Note: the PDK is modified. The flow below ran on ASAP7 with modified .lib files, in which the cells' delays, pin capacitances and power were randomly rescaled. The results are therefore not those of the original ASAP7. The other PDK files (.lef, .gds, wire RC) are unchanged.

$ cat config.mk
export PLATFORM = asap7
export DESIGN_NAME = div_32x16_signed_seq_flat
export DESIGN_NICKNAME = d
export VERILOG_FILES = /design/src/rtl/div_32x16_signed_seq_pkg.sv /design/src/rtl/div_32x16_signed_seq_if.sv /design/src/rtl/div_32x16_signed_seq_step.sv /design/src/rtl/div_32x16_signed_seq.sv /design/src/flat_wrapper.sv
export SDC_FILE = /design/constraint.sdc
export NUM_CORES = 1
export LEC_CHECK = 0
export ABC_AREA = 1
export BC_NLDM_LIB_FILES = /design/modified/asap7sc7p5t_AO_RVT_FF_nldm_211120.lib /design/modified/asap7sc7p5t_INVBUF_RVT_FF_nldm_220122.lib /design/modified/asap7sc7p5t_OA_RVT_FF_nldm_211120.lib /design/modified/asap7sc7p5t_SIMPLE_RVT_FF_nldm_211120.lib /design/modified/asap7sc7p5t_SEQ_RVT_FF_nldm_220123.lib
export BUFFER_PORTS_ARGS = -buffer_cell BUFx2_ASAP7_75t_R
export CAP_MARGIN = 20
export CORE_ASPECT_RATIO = 0.6
export CORE_UTILIZATION = 45
export CORNER = BC
export DETAILED_ROUTE_END_ITERATION = 8
export GPL_ROUTABILITY_DRIVEN = 0
export PLACE_DENSITY = 0.71
export RECOVER_POWER = 25
export SLEW_MARGIN = 0
export SYNTH_ARGS = -nofsm -noshare
export SYNTH_HDL_FRONTEND = slang
export SYNTH_SLANG_ARGS = --single-unit
$ cat constraint.sdc
# times in ps, capacitances in fF
create_clock -name clk_i -period 310 [get_ports clk_i]
set_input_delay 62 -clock clk_i [delete_from_list [all_inputs] [get_ports clk_i]]
set_output_delay 62 -clock clk_i [all_outputs]
set_load 10 [all_outputs]
$ cat src/rtl/div_32x16_signed_seq_pkg.sv
// Shared widths, iteration count and FSM encoding for the sequential 32/16 divider.
package div_32x16_signed_seq_pkg;

  localparam int unsigned WidthN   = 32;
  localparam int unsigned WidthD   = 16;
  localparam int unsigned DivSteps = WidthN;
  localparam int unsigned CntW     = $clog2(WidthN);

  typedef enum logic [1:0] {
    StIdle = 2'd0,
    StCalc = 2'd1,
    StFix  = 2'd2
  } state_e;

endpackage

$ cat src/rtl/div_32x16_signed_seq_if.sv
// Request/result bundle between a divider client (master) and the divider (slave).
interface div_32x16_signed_seq_if;
  import div_32x16_signed_seq_pkg::*;

  logic              start;
  logic [WidthN-1:0] dividend;
  logic [WidthD-1:0] divisor;
  logic              busy;
  logic              done;
  logic [WidthN-1:0] quotient;
  logic [WidthD-1:0] remainder;
  logic              div_by_zero;
  logic              overflow;

  modport master (
    output start, dividend, divisor,
    input  busy, done, quotient, remainder, div_by_zero, overflow
  );

  modport slave (
    input  start, dividend, divisor,
    output busy, done, quotient, remainder, div_by_zero, overflow
  );
endinterface

$ cat src/rtl/div_32x16_signed_seq_step.sv
// One restoring-division step on magnitudes: shift {rem,quo} left, subtract if it fits.
module div_32x16_signed_seq_step
  import div_32x16_signed_seq_pkg::*;
(
  input  logic [WidthD-1:0] rem_i,
  input  logic [WidthN-1:0] quo_i,
  input  logic [WidthD-1:0] dvs_i,
  output logic [WidthD-1:0] rem_o,
  output logic [WidthN-1:0] quo_o
);

  logic [WidthD:0]   shifted;
  logic [WidthD-1:0] diff;
  logic              fits;

  always_comb begin
    shifted = {rem_i, quo_i[WidthN-1]};
    fits    = (shifted >= {1'b0, dvs_i});
    // When the trial fits the result is below the divisor, so 16 bits suffice.
    diff    = shifted[WidthD-1:0] - dvs_i;
    rem_o   = fits ? diff : shifted[WidthD-1:0];
    quo_o   = {quo_i[WidthN-2:0], fits};
  end

endmodule

$ cat src/rtl/div_32x16_signed_seq.sv
// Sequential restoring 32/16 divider, fixed 34-cycle latency, optional two's complement mode.
module div_32x16_signed_seq
  import div_32x16_signed_seq_pkg::*;
#(
  parameter bit IsSigned = 1'b1
) (
  input  logic                   clk_i,
  input  logic                   sclr_i,
  div_32x16_signed_seq_if.slave  bus
);

  state_e            state_q, state_d;
  logic [CntW-1:0]   cnt_q;
  logic [WidthN-1:0] quo_q, quo_step, fix_quo, quo_out_q;
  logic [WidthD-1:0] rem_q, rem_step, fix_rem, dbz_rem, rem_out_q;
  logic [WidthD-1:0] dvs_q;
  logic              sign_n_q, sign_d_q, dbz_q, ovf_q;
  logic              done_q, dbz_out_q, ovf_out_q;
  logic              n_neg, d_neg;
  logic [WidthN-1:0] mag_n;
  logic [WidthD-1:0] mag_d;

  div_32x16_signed_seq_step u_step (
    .rem_i (rem_q),
    .quo_i (quo_q),
    .dvs_i (dvs_q),
    .rem_o (rem_step),
    .quo_o (quo_step)
  );

  always_ff @(posedge clk_i) begin
    if (sclr_i) state_q <= StIdle;
    else        state_q <= state_d;
  end

  always_comb begin
    state_d = state_q;
    unique case (state_q)
      StIdle:  if (bus.start) state_d = (bus.divisor == '0) ? StFix : StCalc;
      StCalc:  if (cnt_q == CntW'(DivSteps - 1)) state_d = StFix;
      StFix:   state_d = StIdle;
      default: state_d = StIdle;
    endcase
  end

  always_comb begin
    bus.busy        = (state_q != StIdle);
    bus.done        = done_q;
    bus.quotient    = quo_out_q;
    bus.remainder   = rem_out_q;
    bus.div_by_zero = dbz_out_q;
    bus.overflow    = ovf_out_q;
  end

  always_comb begin
    n_neg   = IsSigned && bus.dividend[WidthN-1];
    d_neg   = IsSigned && bus.divisor[WidthD-1];
    mag_n   = n_neg ? -bus.dividend : bus.dividend;
    mag_d   = d_neg ? -bus.divisor : bus.divisor;
    fix_quo = (sign_n_q ^ sign_d_q) ? -quo_q : quo_q;
    fix_rem = sign_n_q ? -rem_q : rem_q;
    // On divide-by-zero quo_q still holds |dividend|; re-sign it to recover the raw low half.
    dbz_rem = sign_n_q ? -quo_q[WidthD-1:0] : quo_q[WidthD-1:0];
  end

  always_ff @(posedge clk_i) begin
    if (sclr_i) begin
      cnt_q     <= '0;
      quo_q     <= '0;
      rem_q     <= '0;
      dvs_q     <= '0;
      sign_n_q  <= 1'b0;
      sign_d_q  <= 1'b0;
      dbz_q     <= 1'b0;
      ovf_q     <= 1'b0;
      done_q    <= 1'b0;
      quo_out_q <= '0;
      rem_out_q <= '0;
      dbz_out_q <= 1'b0;
      ovf_out_q <= 1'b0;
    end else begin
      done_q <= 1'b0;
      unique case (state_q)
        StIdle: begin
          if (bus.start) begin
            quo_q     <= mag_n;
            rem_q     <= '0;
            dvs_q     <= mag_d;
            sign_n_q  <= n_neg;
            sign_d_q  <= d_neg;
            cnt_q     <= '0;
            dbz_q     <= (bus.divisor == '0);
            ovf_q     <= IsSigned && (bus.dividend == 32'h8000_0000) &&
                         (bus.divisor == 16'hFFFF);
            dbz_out_q <= 1'b0;
            ovf_out_q <= 1'b0;
          end
        end
        StCalc: begin
          quo_q <= quo_step;
          rem_q <= rem_step;
          cnt_q <= cnt_q + 1'b1;
        end
        StFix: begin
          done_q    <= 1'b1;
          quo_out_q <= dbz_q ? '1 : fix_quo;
          rem_out_q <= dbz_q ? dbz_rem : fix_rem;
          dbz_out_q <= dbz_q;
          ovf_out_q <= ovf_q;
        end
        default: ;
      endcase
    end
  end

endmodule

$ cat src/flat_wrapper.sv
// flat-port wrapper written by rule: the top's interface ports become plain ports
module div_32x16_signed_seq_flat import div_32x16_signed_seq_pkg::*;
#(
  parameter bit IsSigned = 1'b1
)
  (clk_i, sclr_i, bus_start, bus_dividend, bus_divisor, bus_busy, bus_done, bus_quotient, bus_remainder, bus_div_by_zero, bus_overflow);
  div_32x16_signed_seq_if bus_i ();
  input  logic clk_i;
  input  logic sclr_i;
  input wire logic [$bits(bus_i.start)-1:0] bus_start;
  input wire logic [$bits(bus_i.dividend)-1:0] bus_dividend;
  input wire logic [$bits(bus_i.divisor)-1:0] bus_divisor;
  output wire logic [$bits(bus_i.busy)-1:0] bus_busy;
  output wire logic [$bits(bus_i.done)-1:0] bus_done;
  output wire logic [$bits(bus_i.quotient)-1:0] bus_quotient;
  output wire logic [$bits(bus_i.remainder)-1:0] bus_remainder;
  output wire logic [$bits(bus_i.div_by_zero)-1:0] bus_div_by_zero;
  output wire logic [$bits(bus_i.overflow)-1:0] bus_overflow;
  assign bus_i.start = bus_start;
  assign bus_i.dividend = bus_dividend;
  assign bus_i.divisor = bus_divisor;
  assign bus_busy = bus_i.busy;
  assign bus_done = bus_i.done;
  assign bus_quotient = bus_i.quotient;
  assign bus_remainder = bus_i.remainder;
  assign bus_div_by_zero = bus_i.div_by_zero;
  assign bus_overflow = bus_i.overflow;
  div_32x16_signed_seq #(.IsSigned(IsSigned)) u_core (.clk_i(clk_i), .sclr_i(sclr_i), .bus(bus_i));
endmodule
$ cat asap7_excerpts/config.mk
# Some lines of asap7/config.mk
# A value set with ?= is a default, which the design's own settings replace.
export DONT_USE_CELLS          = *x1p*_ASAP7* *xp*_ASAP7*
export DONT_USE_CELLS          += SDF* ICG*
export PLACE_DENSITY ?= 0.60
export MIN_ROUTING_LAYER       ?= M2
export MIN_CLK_ROUTING_LAYER   ?= M4
export MAX_ROUTING_LAYER       ?= M7
$ cat asap7_excerpts/tech.lef
# Some lines of asap7/lef/asap7_tech_1x_201209.lef
LAYER M2
  TYPE ROUTING ;
  DIRECTION HORIZONTAL ;
  WIDTH 0.018 ;
  PITCH 0.045 0.036 ;
END M2
LAYER M3
  TYPE ROUTING ;
  DIRECTION VERTICAL ;
  PITCH 0.036 ;
  WIDTH 0.018 ;
END M3
LAYER M4
  TYPE ROUTING ;
  DIRECTION HORIZONTAL ;
  PITCH 0.048 ;
  WIDTH 0.024 ;
END M4
LAYER M5
  TYPE ROUTING ;
  DIRECTION VERTICAL ;
  PITCH 0.048 ;
  WIDTH 0.024 ;
END M5
LAYER M6
  TYPE ROUTING ;
  DIRECTION HORIZONTAL ;
  PITCH 0.064 ;
  WIDTH 0.032 ;
END M6
LAYER M7
  TYPE ROUTING ;
  DIRECTION VERTICAL ;
  PITCH 0.064 ;
  WIDTH 0.032 ;
  TYPE ROUTING ;
  DIRECTION VERTICAL ;
END M7
# Some lines of asap7/lef/asap7sc7p5t_28_R_1x_220121a.lef
SITE asap7sc7p5t
  CLASS CORE ;
  SIZE 0.054 BY 0.270 ;
END asap7sc7p5t
$ cat asap7_excerpts/setRC.tcl
# Some lines of asap7/setRC.tcl
# kohm/um and fF/um, for estimates until the routed wires are extracted.
set_layer_rc -layer M2 -resistance 4.62311E-02 -capacitance 1.84542E-01
set_layer_rc -layer M3 -resistance 3.63251E-02 -capacitance 1.53955E-01
set_layer_rc -layer M4 -resistance 2.03083E-02 -capacitance 1.89434E-01
set_layer_rc -layer M5 -resistance 1.93005E-02 -capacitance 1.71593E-01
set_layer_rc -layer M6 -resistance 1.18619E-02 -capacitance 1.76146E-01
set_layer_rc -layer M7 -resistance 1.25311E-02 -capacitance 1.47030E-01
set_wire_rc -signal -resistance 3.23151E-02 -capacitance 1.73323E-01
set_wire_rc -clock -resistance 5.13971E-02 -capacitance 1.44549E-01
$ cat asap7_excerpts/modified/cells.lib
/* modified .lib (not the original values) */
/* Excerpt of the modified library that the flow read. Cells: for some kinds of gate, the type with
   the most total area after synthesis. Some cells of the worst setup path after synthesis are
   included. Delay tables are given for some arcs of that path, cut to the rows and columns near its
   slews and loads. Of an arc's conditions, only those that set its delay on the path are kept.
   Further tables are examples, with their first few index points only. All files have the units and
   conditions of the first. Everything else is left out. */
/* /design/modified/asap7sc7p5t_AO_RVT_FF_nldm_211120.lib (modified) */
library (asap7sc7p5t_AO_RVT_FF_nldm_211120) {
  delay_model : table_lookup;
  capacitive_load_unit (1,ff);
  leakage_power_unit : "1pW";
  time_unit : "1ps";
  voltage_unit : "1V";
  nom_voltage : 0.77;
  lu_table_template (delay_template_7x7_x1) {
    variable_1 : input_net_transition;
    variable_2 : total_output_net_capacitance;
  }
  power_lut_template (power_template_7x7_x1) {
    variable_1 : input_transition_time;
    variable_2 : total_output_net_capacitance;
  }
  cell (AOI21x1_ASAP7_75t_R) {
    area : 0.11664;
    leakage_power () {
      value : 92.9115;
    }
    pin (Y) {
      direction : output;
      function : "(!A1 * !B) + (!A2 * !B)";
      timing () {
        related_pin : "A2";
        timing_sense : negative_unate;
        timing_type : combinational;
        cell_fall (delay_template_7x7_x1) {
          index_1 ("10, 20");
          index_2 ("0.72, 1.44");
          values ( \
            "6.58267, 8.08692", \
            "7.84415, 9.54456" \
          );
        }
      }
      internal_power () {
        related_pin : "B";
        when : "(!A1 * !A2)";
        rise_power (power_template_7x7_x1) {
          index_1 ("5, 10");
          index_2 ("0.36, 0.72, 1.44");
          values ( \
            "0.305312, 0.309807, 0.314479", \
            "0.300174, 0.302668, 0.307067" \
          );
        }
      }
    }
    pin (A1) {
      direction : input;
      capacitance : 0.979434;
      rise_capacitance : 0.966391;
      fall_capacitance : 0.979434;
    }
    pin (A2) {
      direction : input;
      capacitance : 0.860918;
      rise_capacitance : 0.860184;
      fall_capacitance : 0.860918;
    }
    pin (B) {
      direction : input;
      capacitance : 0.98088;
      rise_capacitance : 0.98088;
      fall_capacitance : 0.978913;
    }
  }
}
/* /design/modified/asap7sc7p5t_INVBUF_RVT_FF_nldm_220122.lib (modified) */
library (asap7sc7p5t_INVBUF_RVT_FF_nldm_211120) {
  lu_table_template (delay_template_7x7_x1) {
    variable_1 : input_net_transition;
    variable_2 : total_output_net_capacitance;
  }
  cell (BUFx2_ASAP7_75t_R) {
    area : 0.0729;
    leakage_power () {
      value : 100.025;
    }
    pin (Y) {
      direction : output;
      function : "A";
      timing () {
        related_pin : "A";
        timing_sense : positive_unate;
        timing_type : combinational;
        cell_rise (delay_template_7x7_x1) {
          index_1 ("5, 10, 20");
          index_2 ("1.44, 2.88, 5.76");
          values ( \
            "13.8596, 16.3575, 20.7867", \
            "15.525, 18.0165, 22.4483", \
            "18.4763, 20.9522, 25.3729" \
          );
        }
      }
    }
    pin (A) {
      direction : input;
      capacitance : 0.617435;
      rise_capacitance : 0.617435;
      fall_capacitance : 0.617075;
    }
  }
  cell (INVx1_ASAP7_75t_R) {
    area : 0.04374;
    leakage_power () {
      value : 46.6412;
    }
    pin (Y) {
      direction : output;
      function : "!A";
      timing () {
        related_pin : "A";
        timing_sense : negative_unate;
        timing_type : combinational;
        cell_fall (delay_template_7x7_x1) {
          index_1 ("5, 10");
          index_2 ("2.88, 5.76");
          values ( \
            "9.53476, 16.0712", \
            "11.1423, 17.6151" \
          );
        }
      }
    }
    pin (A) {
      direction : input;
      capacitance : 0.540136;
      rise_capacitance : 0.540106;
      fall_capacitance : 0.540136;
    }
  }
}
/* /design/modified/asap7sc7p5t_OA_RVT_FF_nldm_211120.lib (modified) */
library (asap7sc7p5t_OA_RVT_FF_nldm_211120) {
  lu_table_template (delay_template_7x7_x1) {
    variable_1 : input_net_transition;
    variable_2 : total_output_net_capacitance;
  }
  cell (OA21x2_ASAP7_75t_R) {
    area : 0.10206;
    leakage_power () {
      value : 133.784;
    }
    pin (Y) {
      direction : output;
      function : "(A1 * B) + (A2 * B)";
      timing () {
        related_pin : "A1";
        timing_sense : positive_unate;
        timing_type : combinational;
        cell_rise (delay_template_7x7_x1) {
          index_1 ("5, 10, 20");
          index_2 ("1.44, 2.88, 5.76");
          values ( \
            "18.4627, 21.45, 26.5668", \
            "20.1879, 23.1758, 28.2887", \
            "23.4955, 26.4526, 31.5551" \
          );
        }
      }
    }
    pin (A1) {
      direction : input;
      capacitance : 0.698743;
      rise_capacitance : 0.689436;
      fall_capacitance : 0.698743;
    }
    pin (A2) {
      direction : input;
      capacitance : 0.732794;
      rise_capacitance : 0.732794;
      fall_capacitance : 0.732716;
    }
    pin (B) {
      direction : input;
      capacitance : 0.719043;
      rise_capacitance : 0.719043;
      fall_capacitance : 0.711055;
    }
  }
}
/* /design/modified/asap7sc7p5t_SIMPLE_RVT_FF_nldm_211120.lib (modified) */
library (asap7sc7p5t_SIMPLE_RVT_FF_nldm_250407) {
  lu_table_template (delay_template_7x7) {
    variable_1 : input_net_transition;
    variable_2 : total_output_net_capacitance;
  }
  power_lut_template (power_template_7x7) {
    variable_1 : input_transition_time;
    variable_2 : total_output_net_capacitance;
  }
  cell (AND2x2_ASAP7_75t_R) {
    area : 0.08748;
    cell_leakage_power : 164.501;
    leakage_power () {
      value : 164.501;
    }
    pin (Y) {
      direction : output;
      function : "(A * B)";
      timing () {
        related_pin : "A";
        timing_sense : positive_unate;
        timing_type : combinational;
        cell_rise (delay_template_7x7) {
          index_1 ("5, 10, 20");
          index_2 ("1.44, 2.88, 5.76");
          values ( \
            "18.0316, 21.1191, 26.4451", \
            "19.2351, 22.3197, 27.6387", \
            "21.3831, 24.484, 29.8188" \
          );
        }
      }
    }
    pin (A) {
      direction : input;
      capacitance : 0.520285;
      rise_capacitance : 0.520285;
      fall_capacitance : 0.509897;
    }
    pin (B) {
      direction : input;
      capacitance : 0.53085;
      rise_capacitance : 0.530048;
      fall_capacitance : 0.53085;
    }
  }
  cell (FAx1_ASAP7_75t_R) {
    area : 0.20412;
    cell_leakage_power : 151.247;
    leakage_power () {
      value : 151.247;
    }
    pin (CON) {
      direction : output;
      function : "(!A * !B) + (!A * !CI) + (!B * !CI)";
      timing () {
        related_pin : "A";
        timing_sense : negative_unate;
        timing_type : combinational;
        cell_rise (delay_template_7x7) {
          index_1 ("5, 10, 20");
          index_2 ("0.72, 1.44");
          values ( \
            "14.0461, 17.826", \
            "15.4004, 19.193", \
            "17.8778, 21.6702" \
          );
        }
      }
    }
    pin (SN) {
      direction : output;
      function : "(A * B * !CI) + (A * !B * CI) + (!A * B * CI) + (!A * !B * !CI)";
    }
    pin (A) {
      direction : input;
      capacitance : 2.04328;
      rise_capacitance : 2.04328;
      fall_capacitance : 2.0414;
    }
    pin (B) {
      direction : input;
      capacitance : 2.24198;
      rise_capacitance : 2.23871;
      fall_capacitance : 2.24198;
    }
    pin (CI) {
      direction : input;
      capacitance : 1.65129;
      rise_capacitance : 1.64904;
      fall_capacitance : 1.65129;
    }
  }
  cell (NAND2x1_ASAP7_75t_R) {
    area : 0.08748;
    cell_leakage_power : 90.5483;
    leakage_power () {
      value : 90.5483;
    }
    pin (Y) {
      direction : output;
      function : "(!A) + (!B)";
      timing () {
        related_pin : "B";
        timing_sense : negative_unate;
        timing_type : combinational;
        cell_rise (delay_template_7x7) {
          index_1 ("5, 10, 20, 40, 80");
          index_2 ("0.72, 1.44, 2.88, 5.76, 11.52, 23.04");
          values ( \
            "4.98369, 6.64967, 9.82176, 15.9701, 28.112, 52.2913", \
            "6.2431, 7.93311, 11.1122, 17.3036, 29.4843, 53.7026", \
            "8.03696, 10.272, 13.8118, 20.0147, 32.2396, 56.4846", \
            "10.6638, 13.592, 18.2391, 25.5092, 37.8023, 62.0894", \
            "14.5997, 18.4554, 24.5474, 34.1709, 48.855, 73.3886" \
          );
        }
      }
    }
    pin (A) {
      direction : input;
      capacitance : 1.2732;
      rise_capacitance : 1.2732;
      fall_capacitance : 1.23347;
    }
    pin (B) {
      direction : input;
      capacitance : 1.27505;
      rise_capacitance : 1.27315;
      fall_capacitance : 1.27505;
    }
  }
  cell (NOR2x1_ASAP7_75t_R) {
    area : 0.08748;
    cell_leakage_power : 51.8364;
    leakage_power () {
      value : 51.8364;
    }
    pin (Y) {
      direction : output;
      function : "(!A * !B)";
      internal_power () {
        related_pin : "B";
        rise_power (power_template_7x7) {
          index_1 ("5, 10");
          index_2 ("0.72, 1.44, 2.88");
          values ( \
            "0.571121, 0.58432, 0.594935", \
            "0.556447, 0.567393, 0.581817" \
          );
        }
      }
    }
    pin (A) {
      direction : input;
      capacitance : 1.03497;
      rise_capacitance : 1.00011;
      fall_capacitance : 1.03497;
    }
    pin (B) {
      direction : input;
      capacitance : 1.04898;
      rise_capacitance : 1.04898;
      fall_capacitance : 1.04712;
    }
  }
  cell (NOR3x1_ASAP7_75t_R) {
    area : 0.16038;
    pin (Y) {
      direction : output;
      function : "(!A * !B * !C)";
      timing () {
        related_pin : "B";
        timing_sense : negative_unate;
        timing_type : combinational;
        cell_fall (delay_template_7x7) {
          index_1 ("5, 10, 20");
          index_2 ("2.88, 5.76");
          values ( \
            "10.6699, 15.9705", \
            "11.8424, 17.1788", \
            "14.2511, 19.6104" \
          );
        }
      }
    }
    pin (A) {
      direction : input;
      capacitance : 1.36347;
      rise_capacitance : 1.36347;
      fall_capacitance : 1.35899;
    }
    pin (B) {
      direction : input;
      capacitance : 1.32667;
      rise_capacitance : 1.27986;
      fall_capacitance : 1.32667;
    }
    pin (C) {
      direction : input;
      capacitance : 1.28934;
      rise_capacitance : 1.23744;
      fall_capacitance : 1.28934;
    }
  }
  cell (OR4x1_ASAP7_75t_R) {
    area : 0.10206;
    cell_leakage_power : 70.3388;
    leakage_power () {
      value : 70.3388;
    }
    pin (Y) {
      direction : output;
      function : "(A) + (B) + (C) + (D)";
      timing () {
        related_pin : "A";
        timing_sense : positive_unate;
        timing_type : combinational;
        cell_rise (delay_template_7x7) {
          index_1 ("5, 10");
          index_2 ("0.72, 1.44, 2.88");
          values ( \
            "10.2705, 12.3911, 16.368", \
            "11.738, 13.8611, 17.8497" \
          );
        }
      }
    }
    pin (A) {
      direction : input;
      capacitance : 0.505836;
      rise_capacitance : 0.505836;
      fall_capacitance : 0.504643;
    }
    pin (B) {
      direction : input;
      capacitance : 0.472507;
      rise_capacitance : 0.463651;
      fall_capacitance : 0.472507;
    }
    pin (C) {
      direction : input;
      capacitance : 0.471497;
      rise_capacitance : 0.461743;
      fall_capacitance : 0.471497;
    }
    pin (D) {
      direction : input;
      capacitance : 0.485441;
      rise_capacitance : 0.474836;
      fall_capacitance : 0.485441;
    }
  }
  cell (XNOR2x2_ASAP7_75t_R) {
    area : 0.16038;
    pin (Y) {
      direction : output;
      function : "(A * B) + (!A * !B)";
      timing () {
        related_pin : "B";
        timing_sense : negative_unate;
        timing_type : combinational;
        when : "!A";
        cell_fall (delay_template_7x7) {
          index_1 ("20, 40, 80");
          index_2 ("1.44, 2.88");
          values ( \
            "30.1607, 32.9848", \
            "33.0415, 35.8396", \
            "37.0741, 39.8511" \
          );
        }
      }
    }
    pin (A) {
      direction : input;
      capacitance : 0.963194;
      rise_capacitance : 0.957489;
      fall_capacitance : 0.963194;
    }
    pin (B) {
      direction : input;
      capacitance : 0.902763;
      rise_capacitance : 0.902763;
      fall_capacitance : 0.817213;
    }
  }
  cell (XOR2x2_ASAP7_75t_R) {
    area : 0.16038;
    cell_leakage_power : 217.654;
    leakage_power () {
      value : 217.654;
    }
    pin (Y) {
      direction : output;
      function : "(A * !B) + (!A * B)";
    }
    pin (A) {
      direction : input;
      capacitance : 0.886285;
      rise_capacitance : 0.81766;
      fall_capacitance : 0.886285;
    }
    pin (B) {
      direction : input;
      capacitance : 0.962749;
      rise_capacitance : 0.962749;
      fall_capacitance : 0.956928;
    }
  }
}
/* /design/modified/asap7sc7p5t_SEQ_RVT_FF_nldm_220123.lib (modified) */
library (asap7sc7p5t_SEQ_RVT_FF_nldm_220123) {
  lu_table_template (delay_template_7x7) {
    variable_1 : input_net_transition;
    variable_2 : total_output_net_capacitance;
  }
  power_lut_template (passive_power_template_7x1) {
    variable_1 : input_transition_time;
  }
  cell (DFFHQNx1_ASAP7_75t_R) {
    area : 0.2916;
    leakage_power () {
      value : 150.698;
    }
    pin (QN) {
      direction : output;
      function : "IQN";
      timing () {
        related_pin : "CLK";
        timing_sense : non_unate;
        timing_type : rising_edge;
        cell_rise (delay_template_7x7) {
          index_1 ("5, 10");
          index_2 ("0.72, 1.44");
          values ( \
            "36.4553, 40.0531", \
            "38.154, 41.7088" \
          );
        }
      }
    }
    pin (CLK) {
      direction : input;
      capacitance : 0.600311;
      rise_capacitance : 0.595066;
      fall_capacitance : 0.600311;
      internal_power () {
        when : "(!D * !QN)";
        fall_power (passive_power_template_7x1) {
          index_1 ("5, 10");
          values ( \
            "0.510957, 0.506832" \
          );
        }
      }
    }
    pin (D) {
      direction : input;
      capacitance : 0.714552;
      rise_capacitance : 0.714552;
      fall_capacitance : 0.712144;
    }
    ff (IQN,IQNN) {
      clocked_on : "CLK";
      next_state : "!D";
    }
  }
}
The following results are with the modified .lib, not the original.
The excerpt's cells in the synthesized netlist
{"cell": "DFFHQNx1", "n": 126, "area_um2": 36.742}
{"cell": "NOR2x1", "n": 266, "area_um2": 23.270}
{"cell": "AOI21x1", "n": 160, "area_um2": 18.662}
{"cell": "NAND2x1", "n": 143, "area_um2": 12.510}
{"cell": "OA21x2", "n": 118, "area_um2": 12.043}
{"cell": "INVx1", "n": 228, "area_um2": 9.973}
{"cell": "XOR2x2", "n": 39, "area_um2": 6.255}
{"cell": "BUFx2", "n": 64, "area_um2": 4.666}
{"cell": "NOR3x1", "n": 19, "area_um2": 3.047}
{"cell": "XNOR2x2", "n": 18, "area_um2": 2.887}
{"cell": "AND2x2", "n": 15, "area_um2": 1.312}
{"cell": "OR4x1", "n": 10, "area_um2": 1.021}
{"cell": "FAx1", "n": 1, "area_um2": 0.204}
{"cell": "types not in the excerpt (26)", "n": 223, "area_um2": 25.982}
{"cell": "all cells", "n": 1430, "area_um2": 158.572}

Slew, load and delay along the worst setup path after synthesis
OpenSTA, ideal clock, no wires.
{"block": "synth_path_start", "path_kind": "in2reg", "port_arrival_ps": 62.0}
{"cell": "INVx1", "arc": "A -> Y", "edge_in_out": "rise -> fall", "input_transition_ps": 0.0, "fanout": 4, "output_load_fF": 3.68, "cell_delay_ps": 9.8, "out_arrival_ps": 71.8}
{"cell": "NAND2x1", "arc": "A -> Y", "edge_in_out": "fall -> rise", "input_transition_ps": 18.5, "fanout": 3, "output_load_fF": 2.55, "cell_delay_ps": 13.9, "out_arrival_ps": 85.6}
{"cell": "NOR3x1", "arc": "B -> Y", "edge_in_out": "rise -> fall", "input_transition_ps": 17.7, "fanout": 4, "output_load_fF": 5.67, "cell_delay_ps": 18.9, "out_arrival_ps": 104.5}
{"cell": "NAND2x1", "arc": "B -> Y", "edge_in_out": "fall -> rise", "input_transition_ps": 28.4, "fanout": 6, "output_load_fF": 5.89, "cell_delay_ps": 22.6, "out_arrival_ps": 127.1}
{"cell": "NOR3x1", "arc": "A -> Y", "edge_in_out": "rise -> fall", "input_transition_ps": 34.5, "fanout": 3, "output_load_fF": 2.42, "cell_delay_ps": 14.3, "out_arrival_ps": 141.4}
{"cell": "AOI21x1", "arc": "A2 -> Y", "edge_in_out": "fall -> rise", "input_transition_ps": 16.9, "fanout": 5, "output_load_fF": 5.44, "cell_delay_ps": 21.4, "out_arrival_ps": 162.8}
{"cell": "XNOR2x2", "arc": "B -> Y", "edge_in_out": "rise -> fall", "input_transition_ps": 35.1, "fanout": 1, "output_load_fF": 1.28, "cell_delay_ps": 32.0, "out_arrival_ps": 194.8}
{"cell": "NAND2x1", "arc": "B -> Y", "edge_in_out": "fall -> rise", "input_transition_ps": 9.3, "fanout": 1, "output_load_fF": 0.86, "cell_delay_ps": 6.4, "out_arrival_ps": 201.2}
{"cell": "AOI21x1", "arc": "A2 -> Y", "edge_in_out": "rise -> fall", "input_transition_ps": 13.3, "fanout": 1, "output_load_fF": 1.05, "cell_delay_ps": 7.7, "out_arrival_ps": 208.9}
{"cell": "NOR2x1", "arc": "B -> Y", "edge_in_out": "fall -> rise", "input_transition_ps": 9.8, "fanout": 1, "output_load_fF": 0.71, "cell_delay_ps": 5.7, "out_arrival_ps": 214.6}
{"block": "synth_capture", "arrival_ps": 214.6, "required_time_ps": 293.5, "setup_slack_ps": 78.9}

The following results are with the modified .lib, not the original.
==> key figures <==
Pwr
  – Sw frac: around 53%
  – Clock power share: 22.6%
  – P_leak: 131 nW
  – Maximum vdd drop: 6.93 mV
  – Internal Power: 1.66 mW
  – Combinational Power Share: 59.7%
  – Seq pwr share: about 18%
  – Power density cells: 20,400 nW/µm²
  – Sw power: between 1.5 and 2 mW

Final layout
  – # fillers: 1,808
  – Layout area overhead: 9.31%
  – Nets: ~1,600
  – Fin area: 173 µm²
  – Ant diodes: 0
  – Fraction of layout cells with a size suffix above 1: between 20% and 30%

Clock tree
  – Latest clock arrival within the worst-skew pair: 69 ps
  – CTS Hold Buffers Added: 0
  – Cts bufs inserted: 17
  – Post-CTS Repair Setup Buffers: 0
  – # resized after CTS: 0
  – CTS tree: done
  – Clk sink count: 126
  – Worst-path clk slew: 13 ps
  – CTS root buf: BUFx8
  – CTS H-tree lvls: 4
  – Longest Clk Path Bufs: 2

Detailed routing
  – Residual DRC: 0
  – M3 routed WL: 1.43 mm
  – Antenna Nets Post-Route: 0
  – Vias: 12,029
  – Routed WL: roughly 3.8 mm
  – DRT M2 WL: 1.80 mm
  – 1st-pass router iterations: 4
  – Routed wire per std cell: 2.33 µm
  – Iter 0 DRT Violations: 258
  – WL M4: 501 µm
  – Avg Vias per Cell: 7.40

Global route
  – First-pass GRT wire length: 5.77 mm
  – GRT overflow: 0
  – Largest net degree at the start of global routing: 41
  – Total Routing Usage GR: 10.5%
  – Vias in the first global route: 10,407

Yosys
  – Yosys reg bits: 126
  – Primary FF master, synth: DFFHQNx1
  – Cell area after synthesis: 159 µm²
  – Post-Syn Area per Cell: 0.111 µm²
  – Library cells used by synthesis: 39
  – Post-synth net total: 1,482
  – Area contributors post-synth: DFFHQNx1 23%, NOR2x1 15%, AOI21x1 12%
  – Share of the synthesized area in the top cell type: 23.2%
  – Post-synthesis sequential area ratio: 23.2%
  – Cell taking the most area after synthesis: DFFHQNx1
  – Synthesis warning total: 1
  – Synth Instances: 1,430
  – Share of flip-flops with an asynchronous set or reset: 0%

Hold path
  – HP Class: in -> reg
  – HP Start: bus_divisor[13]

Run
  – Max-cap violation count: 0

Die
  – Die span in x: around 26 µm
  – Initial core utilization: 45.8%
  – Die Footprint: 434 µm²
  – Chip height: 16.5 µm
  – Area of the core: 346 µm²
  – # rows: between 50 and 60
  – Top-Level Pins: 103

Outcome
  – Status: completed

Worst setup path
  – Crit path kind: reg -> reg
  – Worst setup path start: u_core.state_q[0]$_SDFFE_PP0P_
  – Max stage delay on crit path: 52 ps
  – Crit path buf inv count: 3
  – Worst r2r src: u_core.state_q[0]$_SDFFE_PP0P_
  – Reg2reg setup slack: 41 ps
  – Worst path required time: 370 ps
  – Slowest CP cell: DFFHQNx1
  – Critical path arrival: 329 ps
  – CP Capture Type: flip-flop
  – Critical-path cell list: INVx1 > NOR2x1 > INVx1 > BUFx2 > NOR2x1 > AO21x1 > AND2x2
  – Delay-heaviest family, CP: buffers and inverters
  – Worst Path Max Fanout: 40
  – Startpoint Class: flip-flop

Timing
  – Setup tns final: 0 ps
  – Rel. slew slack: 48.7%
  – Slew Limit Fails: 0
  – Final period util: ~87%
  – Setup violators final: 0
  – Worst-margin pin slew: around 160 ps
  – Clk_skew: a little over 8 ps
  – Minimum clock period: 269 ps
  – Fin. Hold Viols: 0
  – FMAX: 3720 MHz
  – RSZ-0062 raised after global routing: false

Place
  – Port bufs: 102
  – DP Area: 166 µm²
  – Post-DP HPWL: 3.01 mm
==> Yosys cell counts (9+ instances only) <==
cell      instances
XNOR2x2          18
NAND2x1         143
INVx1           228
NAND3x1          13
AND2x2           15
AND4x1            9
OA21x2          118
AOI221x1         13
AOI21x1         160
XOR2x2           39
BUFx2            64
AOI22x1          17
NOR2x1          266
AND3x1           14
AO21x1           68
NOR3x1           19
DFFHQNx1        126
OAI21x1          24
OR4x1            10
==> per-stage QoR <==
| step | instances | worst slack [ps] | utilization, % | hold WS [ps] | total power, mW |
|---|---|---|---|---|---|
| final | 1625 | 41.2 | 50.1 | 11.4 | 3.54 |
| after global routing | 1625 | 33.9 | 50.1 | 9.40 | 3.67 |
| after CTS | 1625 | 54.3 | 50.1 | 8.24 | 3.53 |
| after detailed placement | 1593 | 47.8 | 47.9 | 43.7 | 2.73 |
| after global placement | 1593 | 51.0 | 47.9 | 42.9 | 2.71 |
| after floorplan | 1430 | 78.9 | - | 40.8 | 2.58 |
==> layout by cell type (no fill, tap or decap), types with 23 or more instances in the layout <==
master and instances:
XOR2x2 39, NOR2x1 266, BUFx2 108, OA21x2 118
OAI21x1 24, INVx1 227, BUFx3 23, AOI21x1 160
AO21x1 68, DFFHQNx1 126, NAND2x1 143
==> worst min-delay path, cell delays in order <==
cell	delay, ps
BUFx2	15
AOI21x1	8
AOI21x1	6
==> kinds of logic (layout without fill, tap and decap cells) <==
group | Yosys count | after routing | share of synthesized area (%)
adders and majority gates | 2 | 2 | 0.211
buffers and inverters | 316 | 405 | 10.8
xor gates and xnor gates | 62 | 62 | 6.32
DFF | 126 | 126 | 23.2
and+or+nand+nor | 509 | 509 | 30.1
AOI/OAI and AO/OA | 415 | 415 | 29.4
==> layout make-up <==
| type | count | area, µm² | area share (%) |
|---|---|---|---|
| Multi-Input combinational cell | 988 | 105 | 60.4 |
| Sequential cell | 126 | 36.7 | 21.2 |
| Inverter | 240 | 10.8 | 6.21 |
| Timing Repair Buffer | 133 | 10.2 | 5.91 |
| Clock buffer | 19 | 5.50 | 3.17 |
| Tap cell | 106 | 3.09 | 1.78 |
| Clock inverter | 13 | 2.27 | 1.31 |
==> worst paths after layout <==
path	end	cells after the start
setup reg to reg	u_core.bus.quotient[16]$_SDFFE_PP0P_	7
setup / recovery	u_core.bus.quotient[16]$_SDFFE_PP0P_	7
hold reg to reg	u_core.bus.quotient[7]$_SDFFE_PP0P_	1
hold / removal	u_core.dvs_q[13]$_SDFFE_PP0P_	3
==> sequential cells by signal, summed over array words and instances, names as in the netlist, 2 cells and up <==
name / count
u_core.rem_q: 16
u_core.quo_q: 32
u_core.bus.remainder: 16
u_core.bus.quotient: 32
u_core.dvs_q: 16
u_core.cnt_q: 5
u_core.state_q: 2
==> power by group through the flow <==
stage	Combinational [mW]	Sequential (mW)	Clock (mW)
detailed placement	2.10	0.636	0
finish	2.12	0.627	0.799
CTS	2.10	0.624	0.803
floorplan	1.99	0.586	0
global placement	2.08	0.635	0
global route	2.21	0.631	0.826
==> layer usage <==
metal,part of all wire [%],global-route usage (%),vias to the layer above
M7,0,0,-
M6,0,0,0
M5,1.7,1.83,0
M4,13,3.62,69
M3,38,15.9,836
M2,47,30.6,6429
M1,-,-,4695
(Power assumes the default switching activity.)
